`config.mk`:
```
export PLATFORM = asap7
export DESIGN_NAME = ring_phase_monitor_flat
export DESIGN_NICKNAME = d
export VERILOG_FILES = /design/src/rtl/ring_pkg.sv /design/src/rtl/ring_phase_monitor_if.sv /design/src/rtl/ring_onehot_dec.sv /design/src/rtl/ring_phase_monitor.sv /design/src/flat_wrapper.sv
export SDC_FILE = /design/constraint.sdc
export NUM_CORES = 1
export LEC_CHECK = 0
export ABC_AREA = 1
export BUFFER_PORTS_ARGS = -buffer_cell BUFx2_ASAP7_75t_R
export CORE_UTILIZATION = 40
export CORNER = BC
export DETAILED_ROUTE_END_ITERATION = 10
export PLACE_DENSITY_LB_ADDON = 0.05
export SETUP_SLACK_MARGIN = 20.0
export SLEW_MARGIN = 25
export SYNTH_ARGS = -nofsm -noshare
export SYNTH_HDL_FRONTEND = slang
export SYNTH_HIERARCHICAL = 1
export SYNTH_MINIMUM_KEEP_SIZE = 0
export SYNTH_SLANG_ARGS = --single-unit
```
`constraint.sdc`:
```
# times in ps, capacitances in fF
create_clock -name clk -period 260 [get_ports clk]
set_clock_uncertainty 20 [all_clocks]
set_input_delay 52 -clock clk [delete_from_list [all_inputs] [get_ports clk]]
set_output_delay 52 -clock clk [all_outputs]
set_load 5 [all_outputs]
```
`src/rtl/ring_pkg.sv`:
```
// Shared types and helpers for the one-hot ring counter family (monitor and future generator).
// Helpers work on a MAX_N-wide container; callers zero-extend and pass their real width.
package ring_pkg;

    localparam int MAX_N     = 64;
    localparam int MAX_IDX_W = 6;

    typedef enum logic [1:0] {
        UNLOCK = 2'd0,
        TRACK  = 2'd1,
        LOCKED = 2'd2
    } ring_state_e;

    typedef struct packed {
        logic                 valid;
        logic [MAX_IDX_W-1:0] idx;
    } onehot_dec_t;

    // Rotate the low n bits left by one: bit i moves to i+1, bit n-1 wraps to bit 0.
    function automatic logic [MAX_N-1:0] rotl1(input logic [MAX_N-1:0] vec, input int n);
        logic [MAX_N-1:0] res;
        res = '0;
        for (int i = 0; i < MAX_N; i++) begin
            if (i < n) begin
                res[(i == n - 1) ? 0 : i + 1] = vec[i];
            end
        end
        return res;
    endfunction

    function automatic onehot_dec_t onehot_to_idx(input logic [MAX_N-1:0] vec, input int n);
        onehot_dec_t res;
        int          ones;
        res  = '0;
        ones = 0;
        for (int i = 0; i < MAX_N; i++) begin
            if (i < n && vec[i]) begin
                ones++;
                res.idx = res.idx | MAX_IDX_W'(i);
            end
        end
        res.valid = (ones == 1);
        return res;
    endfunction

endpackage

```
`src/rtl/ring_phase_monitor_if.sv`:
```
// Ring sample input and phase/status outputs of the ring phase monitor.
interface ring_phase_monitor_if #(
    parameter int N     = 4,
    parameter int IDX_W = $clog2(N),
    parameter int ERR_W = 8
);
    logic [N-1:0]     ring_in;
    logic             clr_err;
    logic [IDX_W-1:0] phase_idx;
    logic             phase_vld;
    logic             wrap_pulse;
    logic             err_onehot;
    logic             err_seq;
    logic             locked;
    logic [ERR_W-1:0] err_cnt;

    modport master (
        output ring_in, clr_err,
        input  phase_idx, phase_vld, wrap_pulse, err_onehot, err_seq, locked, err_cnt
    );

    modport slave (
        input  ring_in, clr_err,
        output phase_idx, phase_vld, wrap_pulse, err_onehot, err_seq, locked, err_cnt
    );
endinterface

```
`src/rtl/ring_onehot_dec.sv`:
```
// Combinational one-hot decoder: binary index of the set bit plus a strict one-hot flag.
module ring_onehot_dec #(
    parameter int N     = 4,
    parameter int IDX_W = $clog2(N)
) (
    input  logic [N-1:0]     vec,
    output logic [IDX_W-1:0] idx,
    output logic             is_onehot
);
    import ring_pkg::*;

    onehot_dec_t dec;
    logic        unused_dec;

    always_comb begin
        dec        = onehot_to_idx(MAX_N'(vec), N);
        idx        = dec.idx[IDX_W-1:0];
        is_onehot  = dec.valid;
        unused_dec = ^dec;
    end
endmodule

```
`src/rtl/ring_phase_monitor.sv`:
```
// Two-stage receive monitor for a one-hot rotating ring: decode, one-hot/sequence check,
// lock tracking and a saturating error count.
module ring_phase_monitor #(
    parameter int N        = 4,
    parameter int IDX_W    = $clog2(N),
    parameter int LOCK_CNT = 4,
    parameter int ERR_W    = 8
) (
    input logic                 clk,
    input logic                 n_rst,
    ring_phase_monitor_if.slave bus
);
    import ring_pkg::*;

    localparam int               CNT_W    = $clog2(LOCK_CNT + 1);
    localparam logic [CNT_W-1:0] LOCK_TGT = CNT_W'(LOCK_CNT);
    localparam logic [ERR_W-1:0] ERR_MAX  = '1;

    logic [N-1:0]     ring_q, ring_d, prev_q, prev_d, rot_prev;
    logic             clr_q, clr_d, s_vld_q, s_vld_d, prev_ok_q, prev_ok_d;
    logic [CNT_W-1:0] good_cnt_q, good_cnt_d;
    ring_state_e      state_q, state_d;
    logic [IDX_W-1:0] phase_idx_q, phase_idx_d, dec_idx;
    logic             phase_vld_q, phase_vld_d, wrap_pulse_q, wrap_pulse_d;
    logic             err_onehot_q, err_onehot_d, err_seq_q, err_seq_d, locked_q, locked_d;
    logic [ERR_W-1:0] err_cnt_q, err_cnt_d;
    logic [MAX_N-1:0] rot_full;
    logic             oh, advance, seq_bad, err, unused_rot;

    ring_onehot_dec #(.N(N), .IDX_W(IDX_W)) u_dec (
        .vec       (ring_q),
        .idx       (dec_idx),
        .is_onehot (oh)
    );

    // NOTE: every variable gets a hold/default value first so no path leaves one unassigned (no latches).
    always_comb begin
        rot_full   = rotl1(MAX_N'(prev_q), N);
        rot_prev   = rot_full[N-1:0];
        unused_rot = ^rot_full;
        advance    = oh & prev_ok_q & (ring_q == rot_prev);
        seq_bad    = oh & prev_ok_q & (ring_q != rot_prev);
        err        = s_vld_q & (!oh | seq_bad);

        // clr_err is staged with the sample so "clear and error together" refers to one sample.
        ring_d       = bus.ring_in;
        clr_d        = bus.clr_err;
        s_vld_d      = 1'b1;
        prev_d       = prev_q;
        prev_ok_d    = prev_ok_q;
        good_cnt_d   = good_cnt_q;
        state_d      = state_q;
        phase_idx_d  = phase_idx_q;
        phase_vld_d  = phase_vld_q;
        wrap_pulse_d = wrap_pulse_q;
        err_onehot_d = err_onehot_q;
        err_seq_d    = err_seq_q;
        locked_d     = locked_q;
        err_cnt_d    = err_cnt_q;

        if (clr_q) begin
            err_cnt_d = '0;
        end else if (err && err_cnt_q != ERR_MAX) begin
            err_cnt_d = err_cnt_q + 1'b1;
        end

        if (s_vld_q) begin
            phase_vld_d  = oh;
            err_onehot_d = !oh;
            err_seq_d    = seq_bad;
            wrap_pulse_d = oh & prev_ok_q & ring_q[0] & prev_q[N-1];
            if (oh) begin
                phase_idx_d = dec_idx;
            end
            prev_d    = ring_q;
            prev_ok_d = oh;

            unique case (state_q)
                UNLOCK: begin
                    good_cnt_d = '0;
                    if (oh) state_d = TRACK;
                end
                TRACK: begin
                    if (advance) begin
                        good_cnt_d = good_cnt_q + 1'b1;
                        if (good_cnt_q == LOCK_TGT - 1'b1) state_d = LOCKED;
                    end
                end
                LOCKED:  state_d = LOCKED;
                default: state_d = UNLOCK;
            endcase

            if (err) begin
                state_d    = UNLOCK;
                good_cnt_d = '0;
            end
            locked_d = (state_d == LOCKED);
        end
    end

    // NOTE: sequential state uses non-blocking assignments so all flops update from pre-edge values.
    always_ff @(posedge clk or negedge n_rst) begin
        if (!n_rst) begin
            ring_q       <= '0;
            clr_q        <= 1'b0;
            s_vld_q      <= 1'b0;
            prev_q       <= '0;
            prev_ok_q    <= 1'b0;
            good_cnt_q   <= '0;
            state_q      <= UNLOCK;
            phase_idx_q  <= '0;
            phase_vld_q  <= 1'b0;
            wrap_pulse_q <= 1'b0;
            err_onehot_q <= 1'b0;
            err_seq_q    <= 1'b0;
            locked_q     <= 1'b0;
            err_cnt_q    <= '0;
        end else begin
            ring_q       <= ring_d;
            clr_q        <= clr_d;
            s_vld_q      <= s_vld_d;
            prev_q       <= prev_d;
            prev_ok_q    <= prev_ok_d;
            good_cnt_q   <= good_cnt_d;
            state_q      <= state_d;
            phase_idx_q  <= phase_idx_d;
            phase_vld_q  <= phase_vld_d;
            wrap_pulse_q <= wrap_pulse_d;
            err_onehot_q <= err_onehot_d;
            err_seq_q    <= err_seq_d;
            locked_q     <= locked_d;
            err_cnt_q    <= err_cnt_d;
        end
    end

    assign bus.phase_idx  = phase_idx_q;
    assign bus.phase_vld  = phase_vld_q;
    assign bus.wrap_pulse = wrap_pulse_q;
    assign bus.err_onehot = err_onehot_q;
    assign bus.err_seq    = err_seq_q;
    assign bus.locked     = locked_q;
    assign bus.err_cnt    = err_cnt_q;
endmodule

```
`src/flat_wrapper.sv`:
```
// flat-port wrapper written by rule: the top's interface ports become plain ports
module ring_phase_monitor_flat import ring_pkg::*;
#(
    parameter int N        = 4,
    parameter int IDX_W    = $clog2(N),
    parameter int LOCK_CNT = 4,
    parameter int ERR_W    = 8
)
  (clk, n_rst, bus_ring_in, bus_clr_err, bus_phase_idx, bus_phase_vld, bus_wrap_pulse, bus_err_onehot, bus_err_seq, bus_locked, bus_err_cnt);
  ring_phase_monitor_if #(.N(N), .IDX_W(IDX_W), .ERR_W(ERR_W)) bus_i ();
  input logic clk;
  input logic n_rst;
  input wire logic [$bits(bus_i.ring_in)-1:0] bus_ring_in;
  input wire logic [$bits(bus_i.clr_err)-1:0] bus_clr_err;
  output wire logic [$bits(bus_i.phase_idx)-1:0] bus_phase_idx;
  output wire logic [$bits(bus_i.phase_vld)-1:0] bus_phase_vld;
  output wire logic [$bits(bus_i.wrap_pulse)-1:0] bus_wrap_pulse;
  output wire logic [$bits(bus_i.err_onehot)-1:0] bus_err_onehot;
  output wire logic [$bits(bus_i.err_seq)-1:0] bus_err_seq;
  output wire logic [$bits(bus_i.locked)-1:0] bus_locked;
  output wire logic [$bits(bus_i.err_cnt)-1:0] bus_err_cnt;
  assign bus_i.ring_in = bus_ring_in;
  assign bus_i.clr_err = bus_clr_err;
  assign bus_phase_idx = bus_i.phase_idx;
  assign bus_phase_vld = bus_i.phase_vld;
  assign bus_wrap_pulse = bus_i.wrap_pulse;
  assign bus_err_onehot = bus_i.err_onehot;
  assign bus_err_seq = bus_i.err_seq;
  assign bus_locked = bus_i.locked;
  assign bus_err_cnt = bus_i.err_cnt;
  ring_phase_monitor #(.N(N), .IDX_W(IDX_W), .LOCK_CNT(LOCK_CNT), .ERR_W(ERR_W)) u_core (.clk(clk), .n_rst(n_rst), .bus(bus_i));
endmodule
```
==> impl_metrics.csv, run 1 <==
group,metric,value,unit
run_status,outcome,"completed",
sta,rsz0062_at_grt,"false",
yosys,synth_adder_area_share,0,%
yosys,synthSimpleGateAreaFrac,28.5,%
worst_setup_path,cp_slowest_cell,"DFFASRHQNx1",
drt,antenna_left,0,
global_routing,grt_pass1_wl,709,um
min_path,min_to,"u_core/ring_q[1]$_DFF_PN0_",
cts,clockBufferDepth,2,
cts,htree_levels,2,
min_path,min_path_cells,2,
pwr,p_per_area,11600,mW/mm2
sta,fin_setup_tns,0,ps
yosys,synth_seq_area_share,41.8,%
worst_setup_path,critPathMostFrequentCell,"AOI21x1",
sta,fin_crit_sh,89.0,%
floorplan,dieWidth,10.1,um
yosys,synth_compound_area_share,13.6,%
drt,via_count,1648,
drt,vias_per_cell,5.25,
yosys,syn_inst,183,
layout,n_fill_cell,361,
min_path,holdCritPathClass,"in2reg",
yosys,synth_comb_area_leader,"simple AND/OR/NAND/NOR gates",
cts,clkSinkCount,29,
worst_setup_path,worst_path_dominant_cell_family,"simple AND/OR/NAND/NOR gates",
drt,drc_errors,0,
yosys,synth.distinct_cells,27,
placement,io_buffers,21,
worst_setup_path,worstPathRequired,262,ps
worst_setup_path,regToRegEndpoint,"u_core/bus.err_cnt[4]$_DFFE_PN0P_",
yosys,synth_xor_xnor_area_share,10.1,%
cts,root_buffer,"BUFx2",
sta,setup_viol,0,
worst_setup_path,end_kind,"flop",
worst_setup_path,rr_startpoint,"u_core/ring_q[2]$_DFF_PN0_",
yosys,synth_seq_cells,29,
layout,final_core_util,52.1,%
global_routing,grt_max_degree,30,
worst_setup_path,path_buf_inv,2,
worst_setup_path,worstSetupStartpointType,"flop",
worst_setup_path,worstRegToRegCells,10,
yosys,syn_area_per_cell,0.144,um2
job,maxCapViolations,0,
pwr,ir_drop,2.56,mV
worst_setup_path,critPathMaxFanout,6,
worst_setup_path,critical_path_class,"reg2reg",
layout,fin_nets,262,
global_routing,grtUsageTotal,5.60,%
drt,drt_iter0_markers,33,
layout,insertedDiodeCount,0,
sta,worst_slew_pin_slew,101,ps
sta,max_freq,4320,MHz
cts,numCtsBuffers,5,
worst_setup_path,regToRegSetupSlack,29,ps
min_path,min_from,"bus_ring_in[1]",
drt,wl,427,um
layout,drive_gt1_share,30.1,%
worst_setup_path,path_cells,"INVx2 > NOR2x1 > NOR2x2 > AOI21x1 > AND3x4 > OAI21x1 > NAND2x2 > BUFx3 > AO21x1 > AOI21x1",
yosys,syn_area,26.3,um2
worst_setup_path,max_stage_delay,48,ps
sta,max_slew_margin,68.6,%
layout,multiInputGateArea,13.7,um2
floorplan,fp.dieH,10.1,um
floorplan,design.core.area,63.0,um2
global_routing,overflow,0,
placement,dp_hpwl,337,um
floorplan,fp.dieArea,102,um2
global_routing,first_global_vias,1566,
sta,period_needed,231,ps
floorplan,rows,29,
cts,path_clk_slew,21,ps
floorplan,initial_core_util,41.7,%
worst_setup_path,arrival,233,ps
pwr,leakagePower,16.1,nW
floorplan,pin_count,22,
sta,hold_violations,0,
worst_setup_path,crit_cells,10,
layout,area_delta_synth_final,24.8,%
cts,clock_latency,37,ps
cts,cts_tree,"built",
sta,final_max_slew_viol_count,0,
yosys,ys_warn_count,34,
drt,drt_pre_antenna_iters,2,
layout,seq_area,11.0,um2
placement,routabilityCongestion,0.506,
drt,wl_per_cell,1.36,um
kinds of logic (layout without fill, tap and decap cells):
logic type | Yosys count | in the layout
simple gates | 71 | 71
buf+inv | 32 | 76
xor+xnor | 16 | 16
compound gates | 34 | 34
other cells | 1 | 30
flops | 29 | 29
area by class of cell:
class,count,area share [%]
clock buffers,7,1.87
multi-input cells,121,41.8
well taps,58,5.15
inverters,31,4.58
flip-flops and latches,29,33.5
clock inverters,1,0.222
tie cells,30,4.00
repair buffers,37,8.88
how the worst max path moves through the flow:
| stage | start | end | slack [ps] |
|---|---|---|---|
| floorplan | u_core/ring_q[2]$_DFF_PN0_ | u_core/bus.err_cnt[0]$_DFFE_PN0P_ | 21 |
| global placement | u_core/ring_q[1]$_DFF_PN0_ | u_core/bus.err_cnt[0]$_DFFE_PN0P_ | 24 |
| detailed placement | u_core/ring_q[2]$_DFF_PN0_ | u_core/bus.err_cnt[0]$_DFFE_PN0P_ | 20 |
| CTS | u_core/ring_q[0]$_DFF_PN0_ | u_core/bus.err_cnt[0]$_DFFE_PN0P_ | 20 |
| global route | u_core/ring_q[2]$_DFF_PN0_ | u_core/bus.err_cnt[4]$_DFFE_PN0P_ | 21 |
| finish | u_core/ring_q[2]$_DFF_PN0_ | u_core/bus.err_cnt[4]$_DFFE_PN0P_ | 29 |
worst register-to-register path, stage delays in order (launching register included):
cell         delay [ps]
DFFASRHQNx1          48
INVx2                14
NOR2x1               15
NOR2x2                9
AOI21x1              11
AND3x4               26
OAI21x1              12
NAND2x2              18
BUFx3                19
AO21x1               16
AOI21x1               9
placed cells by master, fill, tap and decap left out:
cell type,instances
OR2x4,1
AND3x4,1
NAND2x1,21
DFFASRHQNx1,29
NAND3x2,1
TIEHIx1,30
XNOR2x2,2
AOI21x1,11
INVx1,24
NOR2x1,27
INVx4,1
NOR3x1,2
NAND3x1,6
AO21x1,13
INVx3,2
XOR2x2,8
BUFx3,10
XNOR2x1,6
OA21x2,1
NOR2x2,3
BUFx8,1
BUFx2,32
AO32x1,1
AND2x2,4
BUFx6f,1
OAI21x1,8
INVx2,5
AND3x1,1
NAND2x2,3
OR2x2,1
metrics by stage:
stage	worst slack [ps]	cell area (um2)	hold WS, ps	power, W	std cells
detailed placement	20.3	31.1	21.3	0.000268	295
finish	28.6	32.8	3.47	0.000380	314
floorplan	21.0	27.6	15.1	0.000245	212
global route	21.2	32.8	1.03	0.000393	314
CTS	20.3	32.2	2.41	0.000378	308
global placement	24.3	31.1	20.8	0.000267	295
registers in the layout, summed over array words and instances (netlist names):
| signal | count |
|---|---|
| u_core/bus.phase_vld | 1 |
| u_core/bus.phase_idx | 2 |
| u_core/clr_q | 1 |
| u_core/good_cnt_q | 3 |
| u_core/bus.err_cnt | 8 |
| u_core/bus.wrap_pulse | 1 |
| u_core/state_q | 2 |
| u_core/bus.err_seq | 1 |
| u_core/prev_q | 4 |
| u_core/bus.err_onehot | 1 |
| u_core/ring_q | 4 |
| u_core/s_vld_q | 1 |
timing repair:
item	CTS	global route
endpoints found under the hold margin	5	0
endpoints found under the setup margin	5	8
hold buffers	5	0
setup buffers	0	6
gates resized for setup	1	2
pin swaps	2	1
power by group:
group	leakage (nW)	total, W	internal (W)	switching (W)
Sequential	3.17	0.000148	0.000133	0.0000154
Combinational	12.5	0.000121	0.0000507	0.0000707
Clock	0.462	0.000110	0.0000499	0.0000604
Total	16.1	0.000380	0.000233	0.000147
synth_stat cells (all sizes together):
library cell   n  area (um2)
AND2           4       0.350
OR2            2       0.204
BUF            1      0.0875
AOI21         11        1.28
INV           31        1.44
TIEHI          1      0.0437
XOR2           8        1.28
AO32           1       0.117
NAND2         24        2.27
OAI21          8       0.933
XNOR2          8        1.37
NOR3           2       0.321
DFFASRHQN     29        11.0
NAND3          7        1.25
NOR2          30        2.80
OA21           1       0.102
AND3           2       0.292
AO21          13        1.14
metal layers:
| metal | track usage, % | wire [um] | vias up |
|---|---|---|---|
| M1 | - | - | 668 |
| M2 | 12.5 | 178 | 915 |
| M3 | 10.8 | 208 | 49 |
| M4 | 2.31 | 27 | 16 |
| M5 | 1.86 | 13 | 0 |
| M6 | 0 | 0 | 0 |
| M7 | 0 | 0 | - |
Power figures use the tool's default switching activity.
==> inputs of run 2 (changes only) <==
--- a/config.mk
+++ b/config.mk
@@ -7,7 +7,7 @@
 export LEC_CHECK = 0
 export ABC_AREA = 1
 export BUFFER_PORTS_ARGS = -buffer_cell BUFx2_ASAP7_75t_R
-export CORE_UTILIZATION = 40
+export CORE_UTILIZATION = 30
 export CORNER = BC
 export DETAILED_ROUTE_END_ITERATION = 10
 export PLACE_DENSITY_LB_ADDON = 0.05
@@ -15,6 +15,4 @@
 export SLEW_MARGIN = 25
 export SYNTH_ARGS = -nofsm -noshare
 export SYNTH_HDL_FRONTEND = slang
-export SYNTH_HIERARCHICAL = 1
-export SYNTH_MINIMUM_KEEP_SIZE = 0
 export SYNTH_SLANG_ARGS = --single-unit
==> run 2 against run 1 <==
Net effect: setup slack better by 1.8 ps; register-to-register slack better by 2 ps; utilization down 14 points; worst hold slack worse by 0.77 ps; maximum frequency up 0.77%; sequential power about the same; die area up 29%; flip-flop and latch count unchanged; combinational power down 4%; critical path depth down 1; critical path type unchanged; critical endpoint is now u_core.bus.err_cnt[1]$_DFFE_PN0P_.
==> impl_metrics.csv, run 2 <==
group,metric,value,unit
yosys,ys_warn_count,1,
sta,period_needed,230,ps
worst_setup_path,rr_startpoint,"u_core.ring_q[0]$_DFF_PN0_",
worst_setup_path,worstRegToRegCells,9,
worst_setup_path,cp_slowest_cell,"DFFASRHQNx1",
worst_setup_path,regToRegEndpoint,"u_core.bus.err_cnt[1]$_DFFE_PN0P_",
worst_setup_path,critPathMostFrequentCell,"NAND2x1",
drt,wl_m4,19,um
run_status,outcome,"completed",
floorplan,pin_count,22,
yosys,netlist_top_cells_count,"NAND2x1, DFFASRHQNx1, INVx1",
global_routing,grtUsageTotal,4.47,%
floorplan,initial_core_util,31.1,%
floorplan,design.core.area,86.3,um2
yosys,async_flop_share,100,%
layout,largest_reg_flops,8,
layout,fin_nets,268,
sta,worst_slew_pin_slew,100,ps
yosys,synth_seq_area_share,41.0,%
yosys,synth_most_common_cell,"NAND2x1",
drt,drc_errors,0,
sta,fin_setup_tns,0,ps
drt,drt_iter0_markers,19,
worst_setup_path,critical_path_class,"reg2reg",
drt,via_count,1675,
layout,insertedDiodeCount,0,
worst_setup_path,critPathMaxFanout,6,
drt,wl_m2,209,um
worst_setup_path,path_cells,"BUFx6f > NAND2x1 > NAND2x1 > OAI21x1 > INVx2 > AOI21x1 > AOI21x1 > NAND2x1 > NAND2x1",
job,maxCapViolations,0,
yosys,synth_seq_cells,29,
yosys,synth.distinct_cells,24,
yosys,synthFlopType,"DFFASRHQNx1",
sta,fin_crit_sh,88.3,%
layout,layout_commonest_cell,"NAND2x1",
pwr,leakagePower,16.0,nW
placement,io_buffers,21,
layout,n_fill_cell,470,
pwr,p_per_area,12300,mW/mm2
drt,vias_per_cell,5.08,
drt,wl_m3,208,um
yosys,yosys-top-cells-area,"DFFASRHQNx1, NAND2x1, NOR2x1, INVx1, OAI21x1",
cts,clock_latency,37,ps
pwr,p_sw,0.000143,W
pwr,total_power,0.000407,W
worst_setup_path,end_kind,"flop",
drt,drt_pre_antenna_iters,2,
yosys,syn_area,26.8,um2
pwr,power_frac_seq,35.6,%
placement,dp_hpwl,347,um
placement,routabilityCongestion,0.528,
cts,clkSinkCount,29,
global_routing,overflow,0,
pwr,switching_share,35.1,%
worst_setup_path,max_stage_delay,50,ps
cts,numCtsBuffers,5,
worst_setup_path,worstPathRequired,263,ps
global_routing,grt_max_degree,30,
worst_setup_path,worstSetupStartpointType,"flop",
cts,clockBufferDepth,2,
cts,path_clk_slew,23,ps
pwr,ir_drop,2.63,mV
yosys,syn_area_per_cell,0.138,um2
cts,root_buffer,"BUFx2",
yosys,synth_top_area_share,41.0,%
layout,area_delta_synth_final,23.2,%
yosys,syn_inst,195,
min_path,holdCritPathClass,"in2reg",
layout,layout_common_cells,"NAND2x1, BUFx2, TIEHIx1",
sta,whs,2.70,ps
layout,multiInputGateArea,13.5,um2
floorplan,rows,34,
yosys,synth_top_cell_by_area,"DFFASRHQNx1",
cts,htree_levels,2,
floorplan,dieWidth,11.5,um
sta,rsz0062_at_grt,"false",
worst_setup_path,endpoint,"u_core.bus.err_cnt[1]$_DFFE_PN0P_",
drt,antenna_left,0,
global_routing,first_global_vias,1508,
sta,final_max_slew_viol_count,0,
pwr,p_clk_share,35.9,%
sta,max_freq,4350,MHz
pwr,power.share.combinational,28.5,%
worst_setup_path,crit_path_start,"u_core.ring_q[0]$_DFF_PN0_",
cts,cts_tree,"built",
worst_setup_path,arrival,233,ps
layout,final_cell_count_no_fill,330,
floorplan,fp.dieH,11.5,um
layout,drive_gt1_share,26.0,%
sta,hold_violations,0,
floorplan,fp.dieArea,131,um2
drt,wl_per_cell,1.37,um
drt,wl,453,um
sta,max_slew_margin,68.7,%
sta,setup_viol,0,
layout,seq_area,11.0,um2
pwr,power.internal,0.000264,W
worst_setup_path,regToRegSetupSlack,30,ps
placement,post-place-cells,311,
global_routing,grt_pass1_wl,738,um
run 2: changes by cell type after synthesis, moves of 4 or more:
cell | previous run | this run
NAND3x1 | 6 | 2
AO21x1 | 13 | 6
NOR2x1 | 27 | 21
AND3x1 | 1 | 6
NAND2x1 | 21 | 43
BUFx6f | 0 | 5
run 2: cell type report:
class                      count  share of cell area [%]
clock buffer                   8                    2.87
inverter                      32                    4.50
multi-input combinational    127                    40.7
sequential                    29                    33.3
tap                           68                    6.00
tie                           30                    3.97
timing repair buffer          36                    8.69
run 2: how the worst min path moves through the flow:
stage	startpoint	to	slack, ps	depth (start not counted)
after floorplan	n_rst	u_core.bus.err_cnt[0]$_DFFE_PN0P_	15	0
after global placement	u_core.bus.wrap_pulse$_DFFE_PN0P_	u_core.bus.wrap_pulse$_DFFE_PN0P_	26	2
after detailed placement	u_core.bus.wrap_pulse$_DFFE_PN0P_	u_core.bus.wrap_pulse$_DFFE_PN0P_	27	2
after CTS	bus_ring_in[3]	u_core.ring_q[3]$_DFF_PN0_	1	2
after global routing	bus_ring_in[0]	u_core.ring_q[0]$_DFF_PN0_	0.4	2
final	bus_ring_in[0]	u_core.ring_q[0]$_DFF_PN0_	3	2
run 2: repair_timing:
action                                 CTS  global route
setup buffers                            0             5
resized for setup                        0             0
hold buffers                             5             1
endpoints found under the hold margin    5             1
setup endpoints to repair                0             7
run 2: kinds of logic (layout without fill, tap and decap cells):
kind of cell / count (synthesis) / count (layout) / share of synthesized area [%]
xor gates and xnor gates: 14 / 14 / 8.59
buffers and inverters: 38 / 76 / 8.70
other: 1 / 30 / 0.163
AOI/OAI and AO/OA: 30 / 30 / 12.2
and+or+nand+nor: 83 / 83 / 29.3
DFF: 29 / 29 / 41.0
run 2: through the flow:
stage,cell area [um2],utilization [%],setup slack (ps)
finish,33.1,38.3,30.4
global route,33.1,38.3,21.1
CTS,32.4,37.6,23.2
detailed placement,31.1,36.1,27.7
global placement,31.1,36.1,30.6
floorplan,28.1,-,38.4
run 2: worst max-delay path, delay by kind of cell, from the launching register on:
kind | cells | cell delay (ps)
buffers and inverters | 2 | 30
and+or+nand+nor | 4 | 45
DFF | 1 | 50
AOI/OAI and AO/OA | 3 | 68
run 2: layer usage:
metal	GRT usage (%)	share of wire (%)	up-vias
M1	-	-	688
M2	10.7	46	921
M3	7.98	46	47
M4	1.74	4.2	19
M5	1.65	3.8	0
M6	0	0	0
M7	0	0	-
run 2: power by group through the flow:
stage	registers, W	logic, W	clock network, W
2_1_floorplan	0.000146	0.0000950	0
3_3_place_gp	0.000151	0.000110	0
3_5_place_dp	0.000151	0.000109	0
4_1_cts	0.000147	0.000111	0.000150
5_1_grt	0.000146	0.000122	0.000154
6_report	0.000145	0.000116	0.000146
==> inputs of run 3 (changes only) <==
--- a/config.mk
+++ b/config.mk
@@ -7,7 +7,7 @@
 export LEC_CHECK = 0
 export ABC_AREA = 1
 export BUFFER_PORTS_ARGS = -buffer_cell BUFx2_ASAP7_75t_R
-export CORE_UTILIZATION = 30
+export CORE_UTILIZATION = 25
 export CORNER = BC
 export DETAILED_ROUTE_END_ITERATION = 10
 export PLACE_DENSITY_LB_ADDON = 0.05
==> run 3 against run 2 <==
Net effect: die area rose by 16%; first-iteration DRC count rose by 68%; global-route usage fell by 0.22 points; sequential power barely moved; register-to-register slack improved by 3 ps; flip-flop and latch count did not move; power fell by 7.9%; maximum frequency rose by 1.4%; setup slack improved by 3.2 ps; combinational power barely moved.
==> impl_metrics.csv, run 3 (synthesis results as in run 2) <==
group,metric,value,unit
min_path,min_path_cells,2,
worst_setup_path,regToRegSetupSlack,34,ps
floorplan,rows,38,
sta,period_needed,226,ps
sta,fin_setup_tns,0,ps
floorplan,initial_core_util,25.4,%
drt,wl_m3,239,um
sta,setup_viol,0,
worst_setup_path,worstPathRequired,264,ps
pwr,switching_share,38.9,%
global_routing,first_global_vias,1653,
sta,fin_crit_sh,87.1,%
layout,fin_nets,271,
drt,wl_m2,222,um
floorplan,dieWidth,12.4,um
drt,wl_per_cell,1.45,um
pwr,power_frac_seq,38.1,%
global_routing,grtUsageTotal,4.24,%
sta,final_max_slew_viol_count,0,
layout,layout_commonest_cell,"NAND2x1",
floorplan,design.core.area,106,um2
cts,numCtsBuffers,5,
worst_setup_path,end_kind,"flop",
drt,drt_iter0_markers,32,
run_status,outcome,"completed",
min_path,holdCritPathClass,"in2reg",
floorplan,fp.dieArea,153,um2
floorplan,pin_count,22,
pwr,power.share.combinational,31.8,%
cts,root_buffer,"BUFx2",
layout,drive_gt1_share,26.8,%
cts,htree_levels,2,
placement,post-place-cells,319,
drt,via_count,1696,
layout,largest_reg_flops,8,
sta,worst_slew_pin_slew,96.2,ps
worst_setup_path,critical_path_class,"reg2reg",
layout,final_cell_count_no_fill,341,
drt,drc_errors,0,
drt,wl,495,um
pwr,p_sw,0.000146,W
cts,clkSinkCount,29,
job,maxCapViolations,0,
worst_setup_path,arrival,231,ps
cts,path_clk_slew,22,ps
pwr,ir_drop,2.47,mV
placement,routabilityCongestion,0.510,
sta,hold_violations,0,
cts,clock_latency,38,ps
layout,n_fill_cell,544,
sta,max_freq,4420,MHz
placement,placed_area,31.3,um2
global_routing,grt_max_degree,30,
layout,area_delta_synth_final,24.4,%
floorplan,fp.dieH,12.4,um
pwr,p_per_area,11200,mW/mm2
layout,seq_area,11.0,um2
pwr,p_clk_share,30.1,%
pwr,total_power,0.000375,W
sta,rsz0062_at_grt,"false",
layout,layout_common_cells,"NAND2x1, BUFx2, TIEHIx1",
layout,insertedDiodeCount,0,
global_routing,overflow,0,
drt,drt_pre_antenna_iters,3,
worst_setup_path,worstSetupStartpointType,"flop",
placement,io_buffers,21,
drt,antenna_left,0,
pwr,leakagePower,16.0,nW
placement,dp_hpwl,375,um
cts,cts_tree,"built",
layout,multiInputGateArea,13.5,um2
cts,clockBufferDepth,2,
pwr,power.internal,0.000229,W
global_routing,grt_pass1_wl,804,um
worst_setup_path,worstRegToRegCells,10,
drt,wl_m4,17,um
worst_setup_path,critPathMaxFanout,6,
sta,max_slew_margin,70.0,%
drt,vias_per_cell,4.97,
layout,final_area,33.4,um2
==> run 3: cell count changes in the layout (fill, tap and decap cells not counted), sizes merged <==
cell	delta
INV	+1
BUF	+2
==> run 3: repair_timing <==
action                                  in CTS  in global routing
setup buffers                                0                  6
gates resized for setup                      0                  0
hold buffers                                 5                  3
hold endpoints to repair                     5                  3
endpoints found under the setup margin       0                  8
==> run 3: final timing paths <==
path | end | start
max | u_core.bus.err_cnt[1]$_DFFE_PN0P_ | u_core.bus.err_cnt[0]$_DFFE_PN0P_
min | u_core.ring_q[0]$_DFF_PN0_ | bus_ring_in[0]
max reg2reg | u_core.bus.err_cnt[1]$_DFFE_PN0P_ | u_core.bus.err_cnt[0]$_DFFE_PN0P_
min reg2reg | u_core.bus.wrap_pulse$_DFFE_PN0P_ | u_core.bus.wrap_pulse$_DFFE_PN0P_
max in group asynchronous | u_core.good_cnt_q[1]$_DFFE_PN0P_ | n_rst
min in group asynchronous | u_core.bus.phase_idx[0]$_DFFE_PN0P_ | n_rst
==> run 3: metrics by stage <==
stage	setup WS, ps	hold slack [ps]	util, %
floorplan	38.4	15.1	-
global placement	23.9	26.7	29.6
detailed placement	25.4	26.8	29.6
CTS	20.8	0.717	30.6
global route	22.3	0.0936	31.5
finish	33.5	3.02	31.5
==> run 3: layout make-up <==
class	count	share of cell area (%)
flip-flops and latches	29	32.9
clock inverters	1	0.218
repair buffers	39	9.65
tie cells	30	3.93
inverters	32	4.46
multi-input cells	127	40.3
clock buffers	7	1.83
well taps	76	6.64
==> run 3: critical path, stage by stage, from the launching register on <==
cell and delay, ps:
DFFASRHQNx1 55, INVx3 11, NAND2x2 10, NOR2x2 13, AND2x4 18, NAND2x1 10
NOR2x1 13, INVx1 12, AOI21x1 27, NAND2x1 12, NAND2x1 9
==> run 3: power by group through the flow <==
| stage | logic (W) | registers, W | clock network [W] |
|---|---|---|---|
| finish | 0.000119 | 0.000143 | 0.000113 |
| global route | 0.000126 | 0.000144 | 0.000122 |
| CTS | 0.000112 | 0.000146 | 0.000118 |
| detailed placement | 0.000110 | 0.000150 | 0 |
| global placement | 0.000111 | 0.000150 | 0 |
| floorplan | 0.0000950 | 0.000146 | 0 |
==> run 3: layer usage <==
layer | vias up | GRT usage (%) | part of all wire [%]
M4 | 20 | 1.40 | 3.4
M3 | 39 | 8.19 | 48
M1 | 692 | - | -
M5 | 0 | 1.40 | 3.0
M2 | 945 | 9.80 | 45
M6 | 0 | 0 | 0
M7 | - | 0 | 0
